<file path="src/rtl/instruction_encoder_pkg.sv">
// Shared opcode names plus the format and immediate-range definitions
// used by the RV32I instruction encoder.
package instruction_encoder_pkg;

  typedef enum logic [6:0] {
    Load                                   = 7'h03,
    Immediate_Arithmetic                   = 7'h13,
    Add_Upper_Immediate_To_Program_Counter = 7'h17,
    Store                                  = 7'h23,
    Register_Arithmetic                    = 7'h33,
    Load_Upper_Immediate                   = 7'h37,
    Branch                                 = 7'h63,
    Jump_And_Link_Register                 = 7'h67,
    Jump_And_Link                          = 7'h6F
  } opcode_t;

  typedef enum logic [2:0] {
    FORMAT_R,
    FORMAT_I,
    FORMAT_S,
    FORMAT_B,
    FORMAT_U,
    FORMAT_J
  } instruction_format_t;

  typedef enum logic {
    IDLE,
    EXPAND
  } encoder_state_t;

  localparam logic signed [31:0] IMM12_MIN  = -32'sd2048;
  localparam logic signed [31:0] IMM12_MAX  = 32'sd2047;
  localparam logic signed [31:0] BRANCH_MIN = -32'sd4096;
  localparam logic signed [31:0] BRANCH_MAX = 32'sd4094;
  localparam logic signed [31:0] JUMP_MIN   = -32'sd1048576;
  localparam logic signed [31:0] JUMP_MAX   = 32'sd1048574;

  function automatic instruction_format_t format_of(logic [6:0] opcode);
    case (opcode_t'(opcode))
      Load, Immediate_Arithmetic, Jump_And_Link_Register: format_of = FORMAT_I;
      Store:                                              format_of = FORMAT_S;
      Branch:                                             format_of = FORMAT_B;
      Add_Upper_Immediate_To_Program_Counter,
      Load_Upper_Immediate:                               format_of = FORMAT_U;
      Jump_And_Link:                                      format_of = FORMAT_J;
      default:                                            format_of = FORMAT_R;
    endcase
  endfunction

endpackage

</file>
<file path="src/rtl/instruction_encoder_packer.sv">
// Combinational RV32I packer: decodes the format from the opcode, packs the
// fields and flags immediates the format cannot represent.
module instruction_packer
  import instruction_encoder_pkg::*;
(
  input  logic [6:0]  opcode,
  input  logic [4:0]  rd,
  input  logic [4:0]  rs1,
  input  logic [4:0]  rs2,
  input  logic [2:0]  funct3,
  input  logic [6:0]  funct7,
  input  logic [31:0] immediate,
  output logic [31:0] instruction,
  output logic        error
);

  instruction_format_t format;
  logic signed [31:0]  signed_imm;
  logic [31:0]         packed_word;
  logic                range_error;

  always_comb begin
    format      = format_of(opcode);
    signed_imm  = $signed(immediate);
    packed_word = '0;
    range_error = 1'b0;
    case (format)
      FORMAT_I: begin
        packed_word = {immediate[11:0], rs1, funct3, rd, opcode};
        range_error = (signed_imm < IMM12_MIN) || (signed_imm > IMM12_MAX);
      end
      FORMAT_S: begin
        packed_word = {immediate[11:5], rs2, rs1, funct3, immediate[4:0], opcode};
        range_error = (signed_imm < IMM12_MIN) || (signed_imm > IMM12_MAX);
      end
      FORMAT_B: begin
        packed_word = {immediate[12], immediate[10:5], rs2, rs1, funct3,
                       immediate[4:1], immediate[11], opcode};
        range_error = (signed_imm < BRANCH_MIN) || (signed_imm > BRANCH_MAX) ||
                      immediate[0];
      end
      FORMAT_U: begin
        packed_word = {immediate[31:12], rd, opcode};
        range_error = |immediate[11:0];
      end
      FORMAT_J: begin
        packed_word = {immediate[20], immediate[10:1], immediate[11],
                       immediate[19:12], rd, opcode};
        range_error = (signed_imm < JUMP_MIN) || (signed_imm > JUMP_MAX) ||
                      immediate[0];
      end
      default: packed_word = {funct7, rs2, rs1, funct3, rd, opcode};
    endcase
    // An unencodable request still produces a word, but a zero one.
    instruction = range_error ? 32'h0 : packed_word;
    error       = range_error;
  end

endmodule

</file>
<file path="src/rtl/instruction_encoder.sv">
// Valid/ready wrapper around the packer: one registered output word, plus
// the two-beat LUI/ADDI expansion of the LI pseudo-op.
module instruction_encoder
  import instruction_encoder_pkg::*;
(
  input  logic        clock,
  input  logic        reset,
  input  logic        in_valid,
  output logic        in_ready,
  input  logic [6:0]  opcode,
  input  logic [4:0]  rd,
  input  logic [4:0]  rs1,
  input  logic [4:0]  rs2,
  input  logic [2:0]  funct3,
  input  logic [6:0]  funct7,
  input  logic [31:0] immediate,
  input  logic        load_immediate,
  output logic        out_valid,
  input  logic        out_ready,
  output logic [31:0] instruction,
  output logic        error
);

  encoder_state_t state, next_state;
  logic [4:0]  li_rd;
  logic [11:0] li_lo;
  logic        accept, out_fire, li_fits, load_word;
  logic [31:0] li_upper;
  logic [6:0]  p_opcode;
  logic [4:0]  p_rd, p_rs1, p_rs2;
  logic [2:0]  p_funct3;
  logic [6:0]  p_funct7;
  logic [31:0] p_immediate, p_instruction;
  logic        p_error;

  assign in_ready = !reset && (state == IDLE) && (!out_valid || out_ready);
  assign accept   = in_valid && in_ready;
  assign out_fire = out_valid && out_ready;
  assign li_fits  = (immediate[31:11] == {21{immediate[11]}});
  // Rounding by 0x800 makes the sign-extended low 12 bits land back on imm.
  assign li_upper = (immediate + 32'h0000_0800) & 32'hFFFF_F000;

  // Steer the packer: the latched ADDI in EXPAND, LI rewrites, or the raw request.
  always_comb begin
    p_opcode    = opcode;
    p_rd        = rd;
    p_rs1       = rs1;
    p_rs2       = rs2;
    p_funct3    = funct3;
    p_funct7    = funct7;
    p_immediate = immediate;
    if (state == EXPAND) begin
      p_opcode    = Immediate_Arithmetic;
      p_rd        = li_rd;
      p_rs1       = li_rd;
      p_rs2       = 5'd0;
      p_funct3    = 3'd0;
      p_funct7    = 7'd0;
      p_immediate = {{20{li_lo[11]}}, li_lo};
    end else if (load_immediate) begin
      p_rs1    = 5'd0;
      p_rs2    = 5'd0;
      p_funct3 = 3'd0;
      p_funct7 = 7'd0;
      if (li_fits) begin
        p_opcode = Immediate_Arithmetic;
      end else begin
        p_opcode    = Load_Upper_Immediate;
        p_immediate = li_upper;
      end
    end
  end

  instruction_packer packer (
    .opcode      (p_opcode),
    .rd          (p_rd),
    .rs1         (p_rs1),
    .rs2         (p_rs2),
    .funct3      (p_funct3),
    .funct7      (p_funct7),
    .immediate   (p_immediate),
    .instruction (p_instruction),
    .error       (p_error)
  );

  always_comb begin
    next_state = state;
    load_word  = 1'b0;
    case (state)
      IDLE: begin
        if (accept) begin
          load_word = 1'b1;
          if (load_immediate && !li_fits) next_state = EXPAND;
        end
      end
      EXPAND: begin
        if (out_fire) begin
          load_word  = 1'b1;
          next_state = IDLE;
        end
      end
      default: next_state = IDLE;
    endcase
  end

  always_ff @(posedge clock) begin
    if (reset) state <= IDLE;
    else       state <= next_state;
  end

  always_ff @(posedge clock) begin
    if (reset) begin
      out_valid   <= 1'b0;
      instruction <= 32'h0;
      error       <= 1'b0;
      li_rd       <= 5'd0;
      li_lo       <= 12'd0;
    end else begin
      if (load_word) begin
        out_valid   <= 1'b1;
        instruction <= p_instruction;
        error       <= p_error;
      end else if (out_fire) begin
        out_valid <= 1'b0;
      end
      if (accept && load_immediate && !li_fits) begin
        li_rd <= rd;
        li_lo <= immediate[11:0];
      end
    end
  end

endmodule
</file>
<file path="config.mk">
export PLATFORM = asap7
export DESIGN_NAME = instruction_encoder
export DESIGN_NICKNAME = d
export VERILOG_FILES = /design/src/rtl/instruction_encoder_pkg.sv /design/src/rtl/instruction_encoder_packer.sv /design/src/rtl/instruction_encoder.sv
export SDC_FILE = /design/constraint.sdc
export NUM_CORES = 1
export LEC_CHECK = 0
export ABC_CLOCK_PERIOD_IN_PS = 475
export BUFFER_PORTS_ARGS = -buffer_cell BUFx2_ASAP7_75t_R
export CAP_MARGIN = 5
export CORE_ASPECT_RATIO = 1.25
export CORE_MARGIN = 2.5
export CORE_UTILIZATION = 40
export CORNER = BC
export CTS_CLUSTER_DIAMETER = 10
export DETAILED_ROUTE_END_ITERATION = 16
export GPL_TIMING_DRIVEN = 0
export PLACE_DENSITY = 0.72
export SYNTH_ARGS = -nofsm -noshare
export SYNTH_HDL_FRONTEND = slang
export SYNTH_SLANG_ARGS = --single-unit
export TNS_END_PERCENT = 1
</file>
<file path="constraint.sdc">
# times in ps, capacitances in fF
create_clock -name clock -period 475 [get_ports clock]
set_input_delay 23.75 -clock clock [delete_from_list [all_inputs] [get_ports clock]]
set_output_delay 23.75 -clock clock [all_outputs]
set_load 2 [all_outputs]
</file>
; Word level (Yosys, flattened, before mapping)
; Index checks and enable logic that the tools add are counted.
[classes]
n_mux = 28
n_lt_le_gt_ge = 6
bitwise_logic = 1
reduce_logical = 21
eq_ne = 14
add_sub_neg = 1
[op_table]
columns = op, count
row1 = $pmux W32 S5, 1
row2 = $mux W32, 4
row3 = $add A32 B12 Y32 const B, 1
row4 = $gt A32 B12 Y1 const B, 1
row5 = $gt A32 B13 Y1 const B, 1
row6 = $gt A32 B21 Y1 const B, 1
row7 = $lt A32 B12 Y1 const B, 1
row8 = $lt A32 B13 Y1 const B, 1
row9 = $lt A32 B21 Y1 const B, 1
row10 = $mux W7, 4
row11 = $mux W5, 5
row12 = $eq A7 B7 Y1 const B, 3
row13 = $eq A20 B20 Y1, 1
row14 = $pmux W3 S5, 1
row15 = $eq A7 B5 Y1 const B, 2
row16 = $eq A7 B6 Y1 const B, 2
row17 = $reduce_or A12 Y1, 1
row18 = $eq A7 B2 Y1 const B, 1
row19 = $logic_and A1 B1 Y1, 7
row20 = $mux W1, 7
row21 = $eq A3 B2 Y1 const B, 2
row22 = $eq A3 B3 Y1 const B, 2
row23 = $logic_or A1 B1 Y1, 6
row24 = $mux W3, 2
row25 = 9 further kinds, 13
[totals]
ff_bits = 52

; Longest topological paths before layout
; Gate-level depths: netlist of the first run.
[logic_depth]
word_depth = 11
depth_mapped = 15
depth_no_buf = 12

; By module
; From an unflattened synthesis of the first run, not the netlist that was laid out.
[hier_totals]
cells_unflattened = 552
area_unflattened_um2 = 64.560
[modules_own_cells]
columns = module, cells_each, area_per_inst_um2, n_inst, seq_area_each_um2
row1 = instruction_encoder, 398, 49.208, 1, 15.163
row2 = instruction_packer, 154, 15.353, 1, 0.000

; Worst setup path before layout of the first run
; No wires, ideal clock.
[synth_path]
path_kind = input to register
startpoint = in immediate[13]
endpoint = reg instruction[13]
path_buffers = 3
cell_stages = 15
t_arrival_ps = 333.5
slack_ps = 126.1
cell_sequence = BUFx6f AND5x2 AND3x2 AOI21x1 OA21x2 BUFx6f AOI21x1 AND5x2 AND4x1 AND5x1 OR3x1 OA211x2 AO31x2 BUFx6f AND4x2
[synth_via]
elab_chain_cells = 11
word_cells_on_any_way = 40
classes_between = 1 x add/sub / 6 x order compare / 14 x eq/ne / 10 x mux / 9 x reduce/logical
[synth_rtl]
columns = item, line_no
row1 = "start, declared", instruction_encoder.sv:16  ; input logic [31:0] immediate,
row2 = "parallel branches: the longest is 10 deep, another holds $add A32 B12 Y32", -
row3 = $mux W32 (*), instruction_encoder_packer.sv:55  ; instruction = range_error ? 32'h0 : packed_word;
row4 = "end signal, assigned", instruction_encoder.sv:121  ; instruction <= p_instruction;
row5 = "end, declared", instruction_encoder.sv:20  ; output logic [31:0] instruction,
; Every way passes the cells marked *.
; A chain may end at the register's enable or synchronous reset.

; Worst setup path after layout of the first run
[layout_path]
startpoint = reg state
endpoint = reg instruction[13]
[layout_via]
elab_chain_cells = 8
word_cells_on_any_way = 41
classes_between = 6 x order compare / 13 x eq/ne / 9 x mux / 1 x bitwise / 12 x reduce/logical
[layout_rtl]
columns = item, line_no
row1 = "start, declared", instruction_encoder.sv:24  ; encoder_state_t state, next_state;
row2 = "start signal, assigned", instruction_encoder.sv:108  ; else state <= next_state;
row3 = "parallel branches: the longest is 8 deep, another holds $lt A32 B13 Y1", -
; Parallel ways; which one is timed is not known.

==> reports/qor.log, run 1 <==
INFO  run_status     status=finished clean
INFO  synthesis      synthesis.area=66.7um2
INFO  sta            clock_skew=4.01ps
INFO  sta            tightest_slew=76.7ps
INFO  synthesis      postSynthCellCount=584
INFO  layout         fillers=865
INFO  pwr            p_per_area=6460nW/um2
INFO  critical_path  highest_delay_cell_along_the_critical_path=INVx1
INFO  run            cap_viol_max_count=0
INFO  layout         finish.net_count=777
INFO  pwr            power_switching_share=0.331
INFO  pwr            p_leak=49.5nW
INFO  min_path       timing.hold.worst.class=in -> reg
INFO  clock_tree     cts.hold.buffers_added=19
INFO  critical_path  rrSetupSlack=116ps
INFO  critical_path  cpLargestDelayFamily=simple AND/OR/NAND/NOR gates
INFO  pwr            internal-power=0.000343W
INFO  pwr            power.share.sequential=0.378
INFO  sta            rsz0062_at_grt=false
INFO  critical_path  timing.critical_path.to_type=register
INFO  synthesis      syn_avg_cell_area=0.114um2
INFO  global_routing grt_start_max_net_pins=16
INFO  routing        route.vias.total=6,172
INFO  sta            highest_clock_rate=2780MHz
INFO  clock_tree     cts_tree=built
INFO  critical_path  path_cells=BUFx2 > INVx1 > BUFx8 > OA21x2 > AND5x2 > AND4x1 > AND5x1 > OR3x1 > OA211x2 > AO31x2 > BUFx6f > AND4x2
INFO  global_routing global_route.usage.m4=0.0192
INFO  layout         footprint_of_the_multi_input_gates=44.5um2
INFO  pwr            irDropWorstVdd=2230uV
INFO  global_routing use_m2=0.154
INFO  clock_tree     cts.repair.resized=0
INFO  pwr            power.total=0.000513W
INFO  sta            final-setup-viol-count=0
INFO  floorplanning  core=161um2
INFO  critical_path  biggest_fanout_along_the_worst_timing_path=10
INFO  clock_tree     clock_tree.buffer_depth=2
INFO  synthesis      ys_top_cells_by_area=DFFHQNx1 (23%), NAND2x1 (9.4%), OA211x2 (6.3%)
INFO  clock_tree     clk-insertion-delay-late=46ps
INFO  routing        wire_per_inst=2.49um
INFO  pwr            clock_power_share=0.227
INFO  sta            tns=0ps
INFO  layout         final_cell_area=79.4um2
INFO  critical_path  arrival=396ps
INFO  clock_tree     cts_made_buffers=5
INFO  routing        detail-route-antenna-nets=0
INFO  global_routing grt_first_pass_wirelength=3060um
INFO  critical_path  critical_path_required=512ps
INFO  clock_tree     cts.repair_timing.setup_buffer_count=0
INFO  global_routing globalRouteOverflowTotal=0
INFO  sta            period_share=0.756
INFO  layout         layout.area.seq=15.2um2
INFO  critical_path  worst_setup_path_start_kind=register
INFO  synthesis      yosys_warnings=1
INFO  synthesis      yosysSeqAreaShare=0.227
INFO  placed_design  buffer_ports.inserted=98
INFO  clock_tree     cts.htree.levels=2
INFO  pwr            power.combinational.fraction=0.395
INFO  global_routing grtUsagem3=0.146
INFO  routing        detail_route.wirelength=2030um
INFO  floorplanning  initial_core_util=0.413
INFO  critical_path  ws_path_type=reg -> reg
INFO  sta            min_period=359ps
INFO  critical_path  cpPeakStageDelay=39ps
INFO  floorplanning  floorplan.io_pins=104
INFO  critical_path  cp.buffers_inverters=4
INFO  synthesis      synth_top_cell_by_area=DFFHQNx1
INFO  placed_design  gpl.final_weighted_congestion=0.629
INFO  sta            slew-limit-headroom=0.760
INFO  floorplanning  fp-row-count=52
INFO  global_routing global_route.usage.total=0.0726
INFO  placed_design  dpl_cell_area=76.9um2
INFO  global_routing via_count_of_the_first_global_routing_pass=5,585
INFO  synthesis      syn-num-nets=653
INFO  layout         areaGrowthSynthToFinish=19.0%
INFO  floorplanning  floorplan.die.height=19.4um
INFO  synthesis      synth_top_cell_area_share=0.227
INFO  clock_tree     cts_root_buffer=BUFx4
INFO  global_routing grt-busiest-layer=M2
INFO  floorplanning  fp.dieW=16.5um
INFO  routing        drtPass1Iterations=5
INFO  synthesis      synth.distinct_cells=41
INFO  placed_design  place_hpwl=1690um
INFO  pwr            p_switching=0.000170W
INFO  routing        dr.first_iter.drc_count=189
INFO  synthesis      ys_seq_elements=52
INFO  clock_tree     numClockSinks=52
INFO  layout         layout-drive-gt1-share=0.394
INFO  sta            report.final.slew_viol_count=0
INFO  synthesis      ys_async_sr_fraction=0
INFO  synthesis      yosys_most_used_dff=DFFHQNx1
INFO  layout         num_antenna_cells=0
INFO  routing        avgViaCountPerCell=7.59
INFO  clock_tree     clkTransAtPathRegs=22ps
INFO  routing        drt_drc_violations_left=0
INFO  floorplanning  floorplan.die_area=322um2
INFO  sta            timing_hold_violations_final=0
## cells by family (layout without fill, tap and decap cells)
group | Yosys count | count (layout) | synth area share
xor gates and xnor gates | 5 | 5 | 0.0120
DFF | 52 | 52 | 0.227
AOI/OAI and AO/OA | 180 | 180 | 0.308
buffers and inverters | 109 | 234 | 0.105
and+or+nand+nor | 238 | 238 | 0.348
## layout by cell type, fill, tap and decap left out, drive strengths merged, types with 13 or more instances in the layout
| master | netlist | layout |
|---|---|---|
| OA211 | 36 | 36 |
| DFFHQN | 52 | 52 |
| AOI21 | 21 | 21 |
| OA21 | 23 | 23 |
| INV | 69 | 69 |
| NOR2 | 14 | 14 |
| AO32 | 15 | 15 |
| AO21 | 47 | 47 |
| AND5 | 13 | 13 |
| AND3 | 49 | 49 |
| AND2 | 17 | 17 |
| OR3 | 18 | 18 |
| NAND2 | 72 | 72 |
| BUF | 40 | 165 |
| AND4 | 27 | 27 |
## final cells by class
class                   count  area share
plain buffers              40      0.0501
flip-flops and latches     52       0.191
multi-input cells         423       0.561
well taps                 104      0.0382
repair buffers            117       0.107
clock buffers               8      0.0143
inverters                  69      0.0380
## sequential cells by signal, summed over array words and instances (netlist names)
name         cells
error            1
instruction     32
li_lo           12
li_rd            5
out_valid        1
state            1
## synthesized netlist by cell type, types with 9 or more instances
cell type  count
BUFx6f        10
OAI21x1       11
INVx1         69
BUFx2         23
AND4x1        15
NAND2x1       72
AOI21x1       21
OR3x1         17
OR4x1          9
AND5x1        10
AO21x1        45
AND2x2        16
OA211x2       36
OR2x2          9
AND3x1        47
DFFHQNx1      52
OA21x2        23
AND4x2        12
AO32x1        15
NOR2x1        14
## metrics by stage
step / setup WS (ps) / hold slack [ps] / util / std cells
floorplan: 126 / 18.5 / - / 584
global placement: 91.4 / 36.8 / 0.476 / 786
detailed placement: 89.6 / 36.7 / 0.476 / 786
CTS: 120 / 0.633 / 0.492 / 813
global route: 108 / 0.984 / 0.492 / 813
finish: 116 / 1.92 / 0.492 / 813
## worst register-to-register path: stages, from the launching register on
cell      delay (ps)
DFFHQNx1          38
BUFx2             22
INVx1             41
BUFx8             36
OA21x2            24
AND5x2            31
AND4x1            26
AND5x1            31
OR3x1             12
OA211x2           21
AO31x2            23
BUFx6f            19
AND4x2            27
## path summary, 6_finish.rpt
kind | start | cells after the start | end
worst max-delay path | state | 12 | instruction[13]
worst min-delay path | out_ready | 3 | out_valid
worst max register to register | state | 12 | instruction[13]
worst min register to register | instruction[15] | 2 | instruction[15]
## power groups by stage
stage / clock (W) / sequential (W) / combinational (W)
2_1_floorplan: 0 / 0.000199 / 0.000149
3_3_place_gp: 0 / 0.000200 / 0.000196
3_5_place_dp: 0 / 0.000200 / 0.000198
4_1_cts: 0.000117 / 0.000194 / 0.000202
5_1_grt: 0.000122 / 0.000194 / 0.000211
6_report: 0.000116 / 0.000194 / 0.000203
## metal layers
layer / wire length, um / share of wire
M5: 130 / 0.064
M2: 712 / 0.35
M6: 0 / 0
M4: 217 / 0.11
M3: 966 / 0.48
M7: 0 / 0
No activity file was read; power rests on OpenSTA's default activity.
==> inputs of run 2 (changes only) <==
ABC_AREA = 1   (was default)
ABC_CLOCK_PERIOD_IN_PS = 298   (was 475)
PLACE_DENSITY = 0.73   (was 0.72)
clock period = 298 ps   (was 475 ps; I/O delays follow)
==> reports/qor.log, run 2 <==
INFO  layout         fillers=1,184
INFO  sta            final-setup-viol-count=21
INFO  placed_design  buffer_ports.inserted=93
INFO  pwr            p_per_area=8210nW/um2
INFO  synthesis      syn-num-nets=891
INFO  synthesis      synth_top_cell_by_area=DFFHQNx1
INFO  run_status     failing_checks=setup timing
INFO  global_routing via_count_of_the_first_global_routing_pass=6,763
INFO  routing        detail-route-antenna-nets=0
INFO  routing        detailroute.wirelength.m4=224um
INFO  global_routing global_route.usage.total=0.0704
INFO  synthesis      syn_avg_cell_area=0.106um2
INFO  layout         num_antenna_cells=0
INFO  min_path       hold_path_depth=3
INFO  pwr            power.combinational.fraction=0.451
INFO  floorplanning  core=213um2
INFO  clock_tree     clk-insertion-delay-late=47ps
INFO  run_status     status=finished with violations
INFO  clock_tree     cts_made_buffers=5
INFO  pwr            p_leak=67.1nW
INFO  critical_path  cp.buffers_inverters=4
INFO  layout         finish.net_count=1,043
INFO  layout         top_regs=instruction: 32 flops, li_lo: 12 flops, li_rd: 5 flops
INFO  routing        sum_of_m3_wire_segment_lengths_after_detailed_routing=1130um
INFO  sta            rsz0062_at_grt=true
INFO  routing        m2_length=846um
INFO  sta            timing_hold_violations_final=0
INFO  sta            min_period=302ps
INFO  floorplanning  fp.dieW=18.2um
INFO  critical_path  critical_path_required=335ps
INFO  floorplanning  floorplan.io_pins=104
INFO  critical_path  worst_r2r_endpoint=instruction[21]
INFO  floorplanning  floorplan.die.height=21.5um
INFO  clock_tree     cts_tree=built
INFO  layout         layout_common_cells=BUFx2 (149), NAND2x1 (127), INVx1 (111)
INFO  sta            highest_clock_rate=3310MHz
INFO  pwr            power.share.sequential=0.349
INFO  layout         most_common_library_cell_in_the_layout_ignoring_fill_and_taps=BUFx2
INFO  critical_path  critical-path-top-cell-by-count=NAND2x1
INFO  layout         areaGrowthSynthToFinish=19.2%
INFO  critical_path  biggest_fanout_along_the_worst_timing_path=10
INFO  pwr            power_switching_share=0.376
INFO  global_routing grt_first_pass_wirelength=3530um
INFO  clock_tree     clkTransAtPathRegs=25ps
INFO  routing        avgViaCountPerCell=6.61
INFO  synthesis      ys_async_sr_fraction=0
INFO  synthesis      ys_top_cells_by_area=DFFHQNx1 (17%), NAND2x1 (13%), NOR2x1 (8.8%)
INFO  min_path       min_delay_worst_endpoint=li_lo[5]
INFO  synthesis      yosys_most_used_dff=DFFHQNx1
INFO  critical_path  cpPeakStageDelay=24ps
INFO  sta            fin_ws=-4.20ps
INFO  critical_path  arrival=339ps
INFO  pwr            internal-power=0.000530W
INFO  floorplanning  initial_core_util=0.408
INFO  critical_path  rrSetupSlack=-3ps
INFO  sta            slew-limit-headroom=0.769
INFO  routing        wire_per_inst=2.10um
INFO  routing        dr.first_iter.drc_count=135
INFO  clock_tree     cts_root_buffer=BUFx4
INFO  layout         max_flop_register=instruction
INFO  floorplanning  floorplan.die_area=390um2
INFO  critical_path  r2r_start=state
INFO  placed_design  place_hpwl=1930um
INFO  synthesis      synth_most_common_cell=NAND2x1
INFO  routing        drtPass1Iterations=4
INFO  synthesis      ys_seq_elements=52
INFO  pwr            power.total=0.000850W
INFO  synthesis      ys_top_cells_by_count=NAND2x1 (130), INVx1 (119), NOR2x1 (87), AOI21x1 (64), OAI21x1 (54)
INFO  critical_path  path_cells=BUFx2 > NAND2x2 > INVx1 > NAND2x1 > NOR2x1 > NAND2x1 > NAND2x1 > AOI21x1 > BUFx4f > OAI21x1 > NAND2x1 > NOR2x1 > NAND3x1 > NOR3x1 > NOR2x1 > NOR2x1 > NAND2x1 > AOI21x1 > OAI21x1 > BUFx3 > AND2x2
INFO  pwr            clock_power_share=0.200
INFO  global_routing globalRouteOverflowTotal=0
INFO  synthesis      yosysSeqAreaShare=0.175
INFO  sta            clock_skew=5.68ps
INFO  layout         final_core_util=0.487
INFO  clock_tree     numClockSinks=52
INFO  run            cap_viol_max_count=0
INFO  floorplanning  fp-row-count=60
INFO  min_path       holdCritStartpoint=immediate[5]
INFO  sta            period_share=1.01
INFO  routing        route.vias.total=7,237
INFO  layout         max_reg_flops=32
INFO  sta            report.final.slew_viol_count=0
INFO  critical_path  highest_delay_cell_along_the_critical_path=BUFx4f
INFO  routing        drt_drc_violations_left=0
INFO  routing        detail_route.wirelength=2300um
INFO  synthesis      postSynthCellCount=822
INFO  clock_tree     cts.htree.levels=2
INFO  critical_path  ws_path_type=in -> reg
INFO  layout         final_cell_area=103um2
INFO  synthesis      yosys_warnings=1
INFO  critical_path  worst_setup_path_start_kind=input pin
INFO  placed_design  gpl.final_weighted_congestion=0.589
INFO  clock_tree     clock_tree.buffer_depth=2
INFO  pwr            irDropWorstVdd=4480uV
INFO  critical_path  worstRegToRegCells=18
INFO  critical_path  timing.critical_path.to_type=register
INFO  critical_path  cp_num_cells=21
INFO  global_routing grt_start_max_net_pins=17
INFO  placed_design  dpl_cell_area=97.1um2
INFO  sta            tightest_slew=73.8ps
INFO  synthesis      synth.distinct_cells=33
INFO  layout         layout-drive-gt1-share=0.367
INFO  placed_design  dp_worst_setup_slack=-76.6ps
INFO  min_path       timing.hold.worst.class=in -> reg
INFO  pwr            p_switching=0.000319W
INFO  synthesis      synth_top_cell_area_share=0.175
INFO  synthesis      synthesis.area=86.8um2
INFO  critical_path  cpLargestDelayFamily=simple AND/OR/NAND/NOR gates
==> run 2: changes by cell type after synthesis, moves of 15 or more <==
cell     before  now
NAND2x1      72  130
AND3x1       47   25
NOR2x1       14   87
NAND3x1       3   26
INVx1        69  119
AO32x1       15    0
OAI21x1      11   54
OA21x2       23   49
AOI21x1      21   64
OR3x1        17    2
==> run 2: cell families after synthesis <==
logic type             after synthesis  share of synthesized area
flip-flops                          52                      0.175
AO/OA/AOI/OAI                      241                      0.304
AND/OR/NAND/NOR                    357                      0.408
XOR/XNOR                             3                    0.00554
buffers and inverters              169                      0.108
==> run 2: timing repair <==
item | 4_1_cts | 5_1_grt
setup buffers | 15 | 2
endpoints found under the setup margin | 34 | 33
hold buffers | 32 | 1
pin swaps | 17 | 12
endpoints found under the hold margin | 23 | 1
cloned | 2 | 0
resized for setup | 28 | 8
==> run 2: worst max-delay path by stage <==
stage,start,endpoint
2_1_floorplan,immediate[16],instruction[22]
3_3_place_gp,immediate[11],instruction[22]
3_5_place_dp,immediate[11],instruction[26]
4_1_cts,state,instruction[21]
5_1_grt,state,instruction[11]
6_report,immediate[19],instruction[21]
==> run 2: power by group through the flow <==
stage	clock network (W)	registers [W]	logic (W)
3_5_place_dp	0	0.000307	0.000354
5_1_grt	0.000177	0.000297	0.000400
3_3_place_gp	0	0.000306	0.000352
4_1_cts	0.000170	0.000296	0.000380
2_1_floorplan	0	0.000306	0.000282
6_report	0.000170	0.000296	0.000383
==> run 2: metal layers <==
metal | global-route usage | share of wire
M7 | 0 | 0
M6 | 0 | 0
M5 | 0.0213 | 0.043
M4 | 0.0205 | 0.097
M3 | 0.148 | 0.49
M2 | 0.150 | 0.37
==> run 2: cell type report <==
| cell class | instances | area [um2] | share of cell area |
|---|---|---|---|
| well taps | 120 | 3.50 | 0.0338 |
| inverters | 125 | 5.74 | 0.0555 |
| repair buffers | 145 | 11.1 | 0.107 |
| clock buffers | 7 | 0.860 | 0.00831 |
| plain buffers | 44 | 4.26 | 0.0411 |
| multi-input cells | 601 | 62.8 | 0.607 |
| clock inverters | 1 | 0.117 | 0.00113 |
| flip-flops and latches | 52 | 15.2 | 0.147 |
==> run 2: per-stage QoR <==
| stage | setup TNS (ps) | std cells | hold WS (ps) |
|---|---|---|---|
| 2_1_floorplan | -572 | 822 | 24.6 |
| 3_3_place_gp | -2054 | 1035 | 31.9 |
| 3_5_place_dp | -2117 | 1035 | 32.1 |
| 4_1_cts | -7.36 | 1092 | 0.103 |
| 5_1_grt | -353 | 1095 | 0.0195 |
| 6_report | -37.2 | 1095 | 0.660 |
==> run 2: tightest hold or removal path, stage by stage <==
cell and delay, ps:
BUFx2 11, BUFx2 13, OA211x2 21
==> inputs of run 3 (changes only) <==
CELL_PAD_IN_SITES_DETAIL_PLACEMENT = 1   (was default)
CELL_PAD_IN_SITES_GLOBAL_PLACEMENT = 1   (was default)
PLACE_DENSITY = 0.89   (was 0.73)
==> reports/qor.log, run 3 (same netlist as run 2, synthesis figures left out) <==
INFO  layout         max_reg_flops=32
INFO  layout         finish.net_count=1,044
INFO  routing        route.vias.total=7,546
INFO  layout         most_common_library_cell_in_the_layout_ignoring_fill_and_taps=BUFx2
INFO  floorplanning  fp.dieW=18.2um
INFO  global_routing grt_first_pass_wirelength=3940um
INFO  run            cap_viol_max_count=0
INFO  sta            rsz0062_at_grt=true
INFO  layout         layout.area.seq=15.2um2
INFO  floorplanning  fp-row-count=60
INFO  sta            clock_skew=5.56ps
INFO  floorplanning  initial_core_util=0.408
INFO  floorplanning  floorplan.die_area=390um2
INFO  floorplanning  core=213um2
INFO  placed_design  place_hpwl=2100um
INFO  floorplanning  floorplan.io_pins=104
INFO  clock_tree     cts.htree.levels=2
INFO  routing        drtPass1Iterations=3
INFO  pwr            p_leak=66.8nW
INFO  critical_path  rrSetupSlack=-4ps
INFO  clock_tree     cts_made_buffers=5
INFO  run_status     status=finished with violations
INFO  global_routing via_count_of_the_first_global_routing_pass=7,389
INFO  critical_path  worst_setup_path_start_kind=input pin
INFO  global_routing grt_start_max_net_pins=17
INFO  routing        dr.first_iter.drc_count=122
INFO  clock_tree     clkTransAtPathRegs=25ps
INFO  placed_design  buffer_ports.inserted=93
INFO  sta            slew-limit-headroom=0.794
INFO  pwr            p_per_area=8030nW/um2
INFO  global_routing global_route.usage.total=0.0793
INFO  critical_path  timing.critical_path.to_type=register
INFO  sta            highest_clock_rate=3300MHz
INFO  sta            period_share=1.02
INFO  global_routing globalRouteOverflowTotal=0
INFO  sta            final-setup-viol-count=15
INFO  layout         areaGrowthSynthToFinish=18.8%
INFO  sta            fin_ws=-4.63ps
INFO  sta            min_period=303ps
INFO  sta            tightest_slew=65.8ps
INFO  routing        avgViaCountPerCell=6.89
INFO  layout         fillers=1,606
INFO  sta            report.final.slew_viol_count=0
INFO  clock_tree     clk-insertion-delay-late=48ps
INFO  clock_tree     clock_tree.buffer_depth=2
INFO  routing        detail-route-antenna-nets=0
INFO  layout         final_core_util=0.485
INFO  sta            timing_hold_violations_final=0
INFO  clock_tree     cts_tree=built
INFO  layout         layout_common_cells=BUFx2 (154), NAND2x1 (127), INVx1 (112)
INFO  placed_design  numPlacedInstances=1,035
INFO  clock_tree     numClockSinks=52
INFO  run_status     failing_checks=setup timing
INFO  layout         layout-drive-gt1-share=0.366
INFO  min_path       timing.hold.worst.class=in -> reg
INFO  pwr            irDropWorstVdd=3060uV
INFO  critical_path  critical_path_required=342ps
INFO  layout         footprint_of_the_multi_input_gates=62.6um2
INFO  critical_path  biggest_fanout_along_the_worst_timing_path=10
INFO  clock_tree     cts_root_buffer=BUFx4
INFO  floorplanning  floorplan.die.height=21.5um
INFO  routing        wire_per_inst=2.38um
INFO  layout         final-instance-count-excl-fill=1,096
INFO  placed_design  dp_worst_setup_slack=-77.9ps
INFO  critical_path  arrival=347ps
INFO  routing        drt_drc_violations_left=0
INFO  critical_path  ws_path_type=in -> reg
INFO  routing        detail_route.wirelength=2600um
INFO  layout         max_flop_register=instruction
INFO  layout         top_regs=instruction: 32 flops, li_lo: 12 flops, li_rd: 5 flops
INFO  placed_design  gpl.final_weighted_congestion=0.582
INFO  layout         num_antenna_cells=0
## run 3: cell count changes in the layout (fill, tap and decap cells not counted), sizes merged
cell,change
INV,+1
## run 3: worst max-delay path, cell delays in order
cell	delay [ps]
BUFx2	19
NAND2x2	15
INVx1	8
NAND2x1	14
NOR2x1	11
NAND2x1	14
NAND2x2	12
NAND2x1	17
BUFx6f	20
NAND2x1	10
OR2x2	19
AOI21x1	14
NOR2x1	13
NAND2x1	14
NOR2x1	14
NAND2x1	15
OAI21x1	12
INVx1	12
OAI21x1	8
NAND2x1	11
OAI21x1	15
BUFx3	22
AND2x2	17
## run 3: stage by stage
step                setup TNS [ps]  cell area, um2  hold WS [ps]  total power (W)
detailed placement           -2158            97.1          32.2         0.000664
CTS                          -9.02             103         0.139         0.000824
global placement             -2112            97.1          31.8         0.000659
finish                       -33.0             103          2.27         0.000828
global route                  -393             103         0.294         0.000852
floorplan                     -572            86.8          24.6         0.000588
## run 3: layout make-up
class,instances,share of cell area
multi-input cells,601,0.607
flip-flops and latches,52,0.147
repair buffers,146,0.108
inverters,125,0.0557
plain buffers,44,0.0410
well taps,120,0.0339
clock buffers,6,0.00566
clock inverters,2,0.00184
## run 3: where the power goes
part           internal [W]  switching (W)
logic              0.000166       0.000220
clock network     0.0000502      0.0000948
registers          0.000288     0.00000876
total              0.000504       0.000323
## run 3: metal layers
| layer | up-vias | wire length (um) | GRT usage |
|---|---|---|---|
| M7 | - | 0 | 0 |
| M3 | 374 | 1350 | 0.176 |
| M6 | 0 | 0 | 0 |
| M2 | 4135 | 887 | 0.158 |
| M4 | 73 | 237 | 0.0198 |
| M5 | 2 | 129 | 0.0278 |
| M1 | 2962 | - | - |
## run 3: path summary, 6_finish.rpt
kind	start	end	cells after the start
max	immediate[19]	instruction[21]	23
min	immediate[10]	li_lo[10]	3
max reg2reg	state	instruction[21]	18
min reg2reg	instruction[17]	instruction[17]	3
## run 3: repair_timing
item,CTS,global route
gates resized for setup,27,6
pin swaps,11,2
hold buffers,36,0
setup buffers,13,3
hold endpoints to repair,24,0
endpoints found under the setup margin,34,33
cloned,1,0
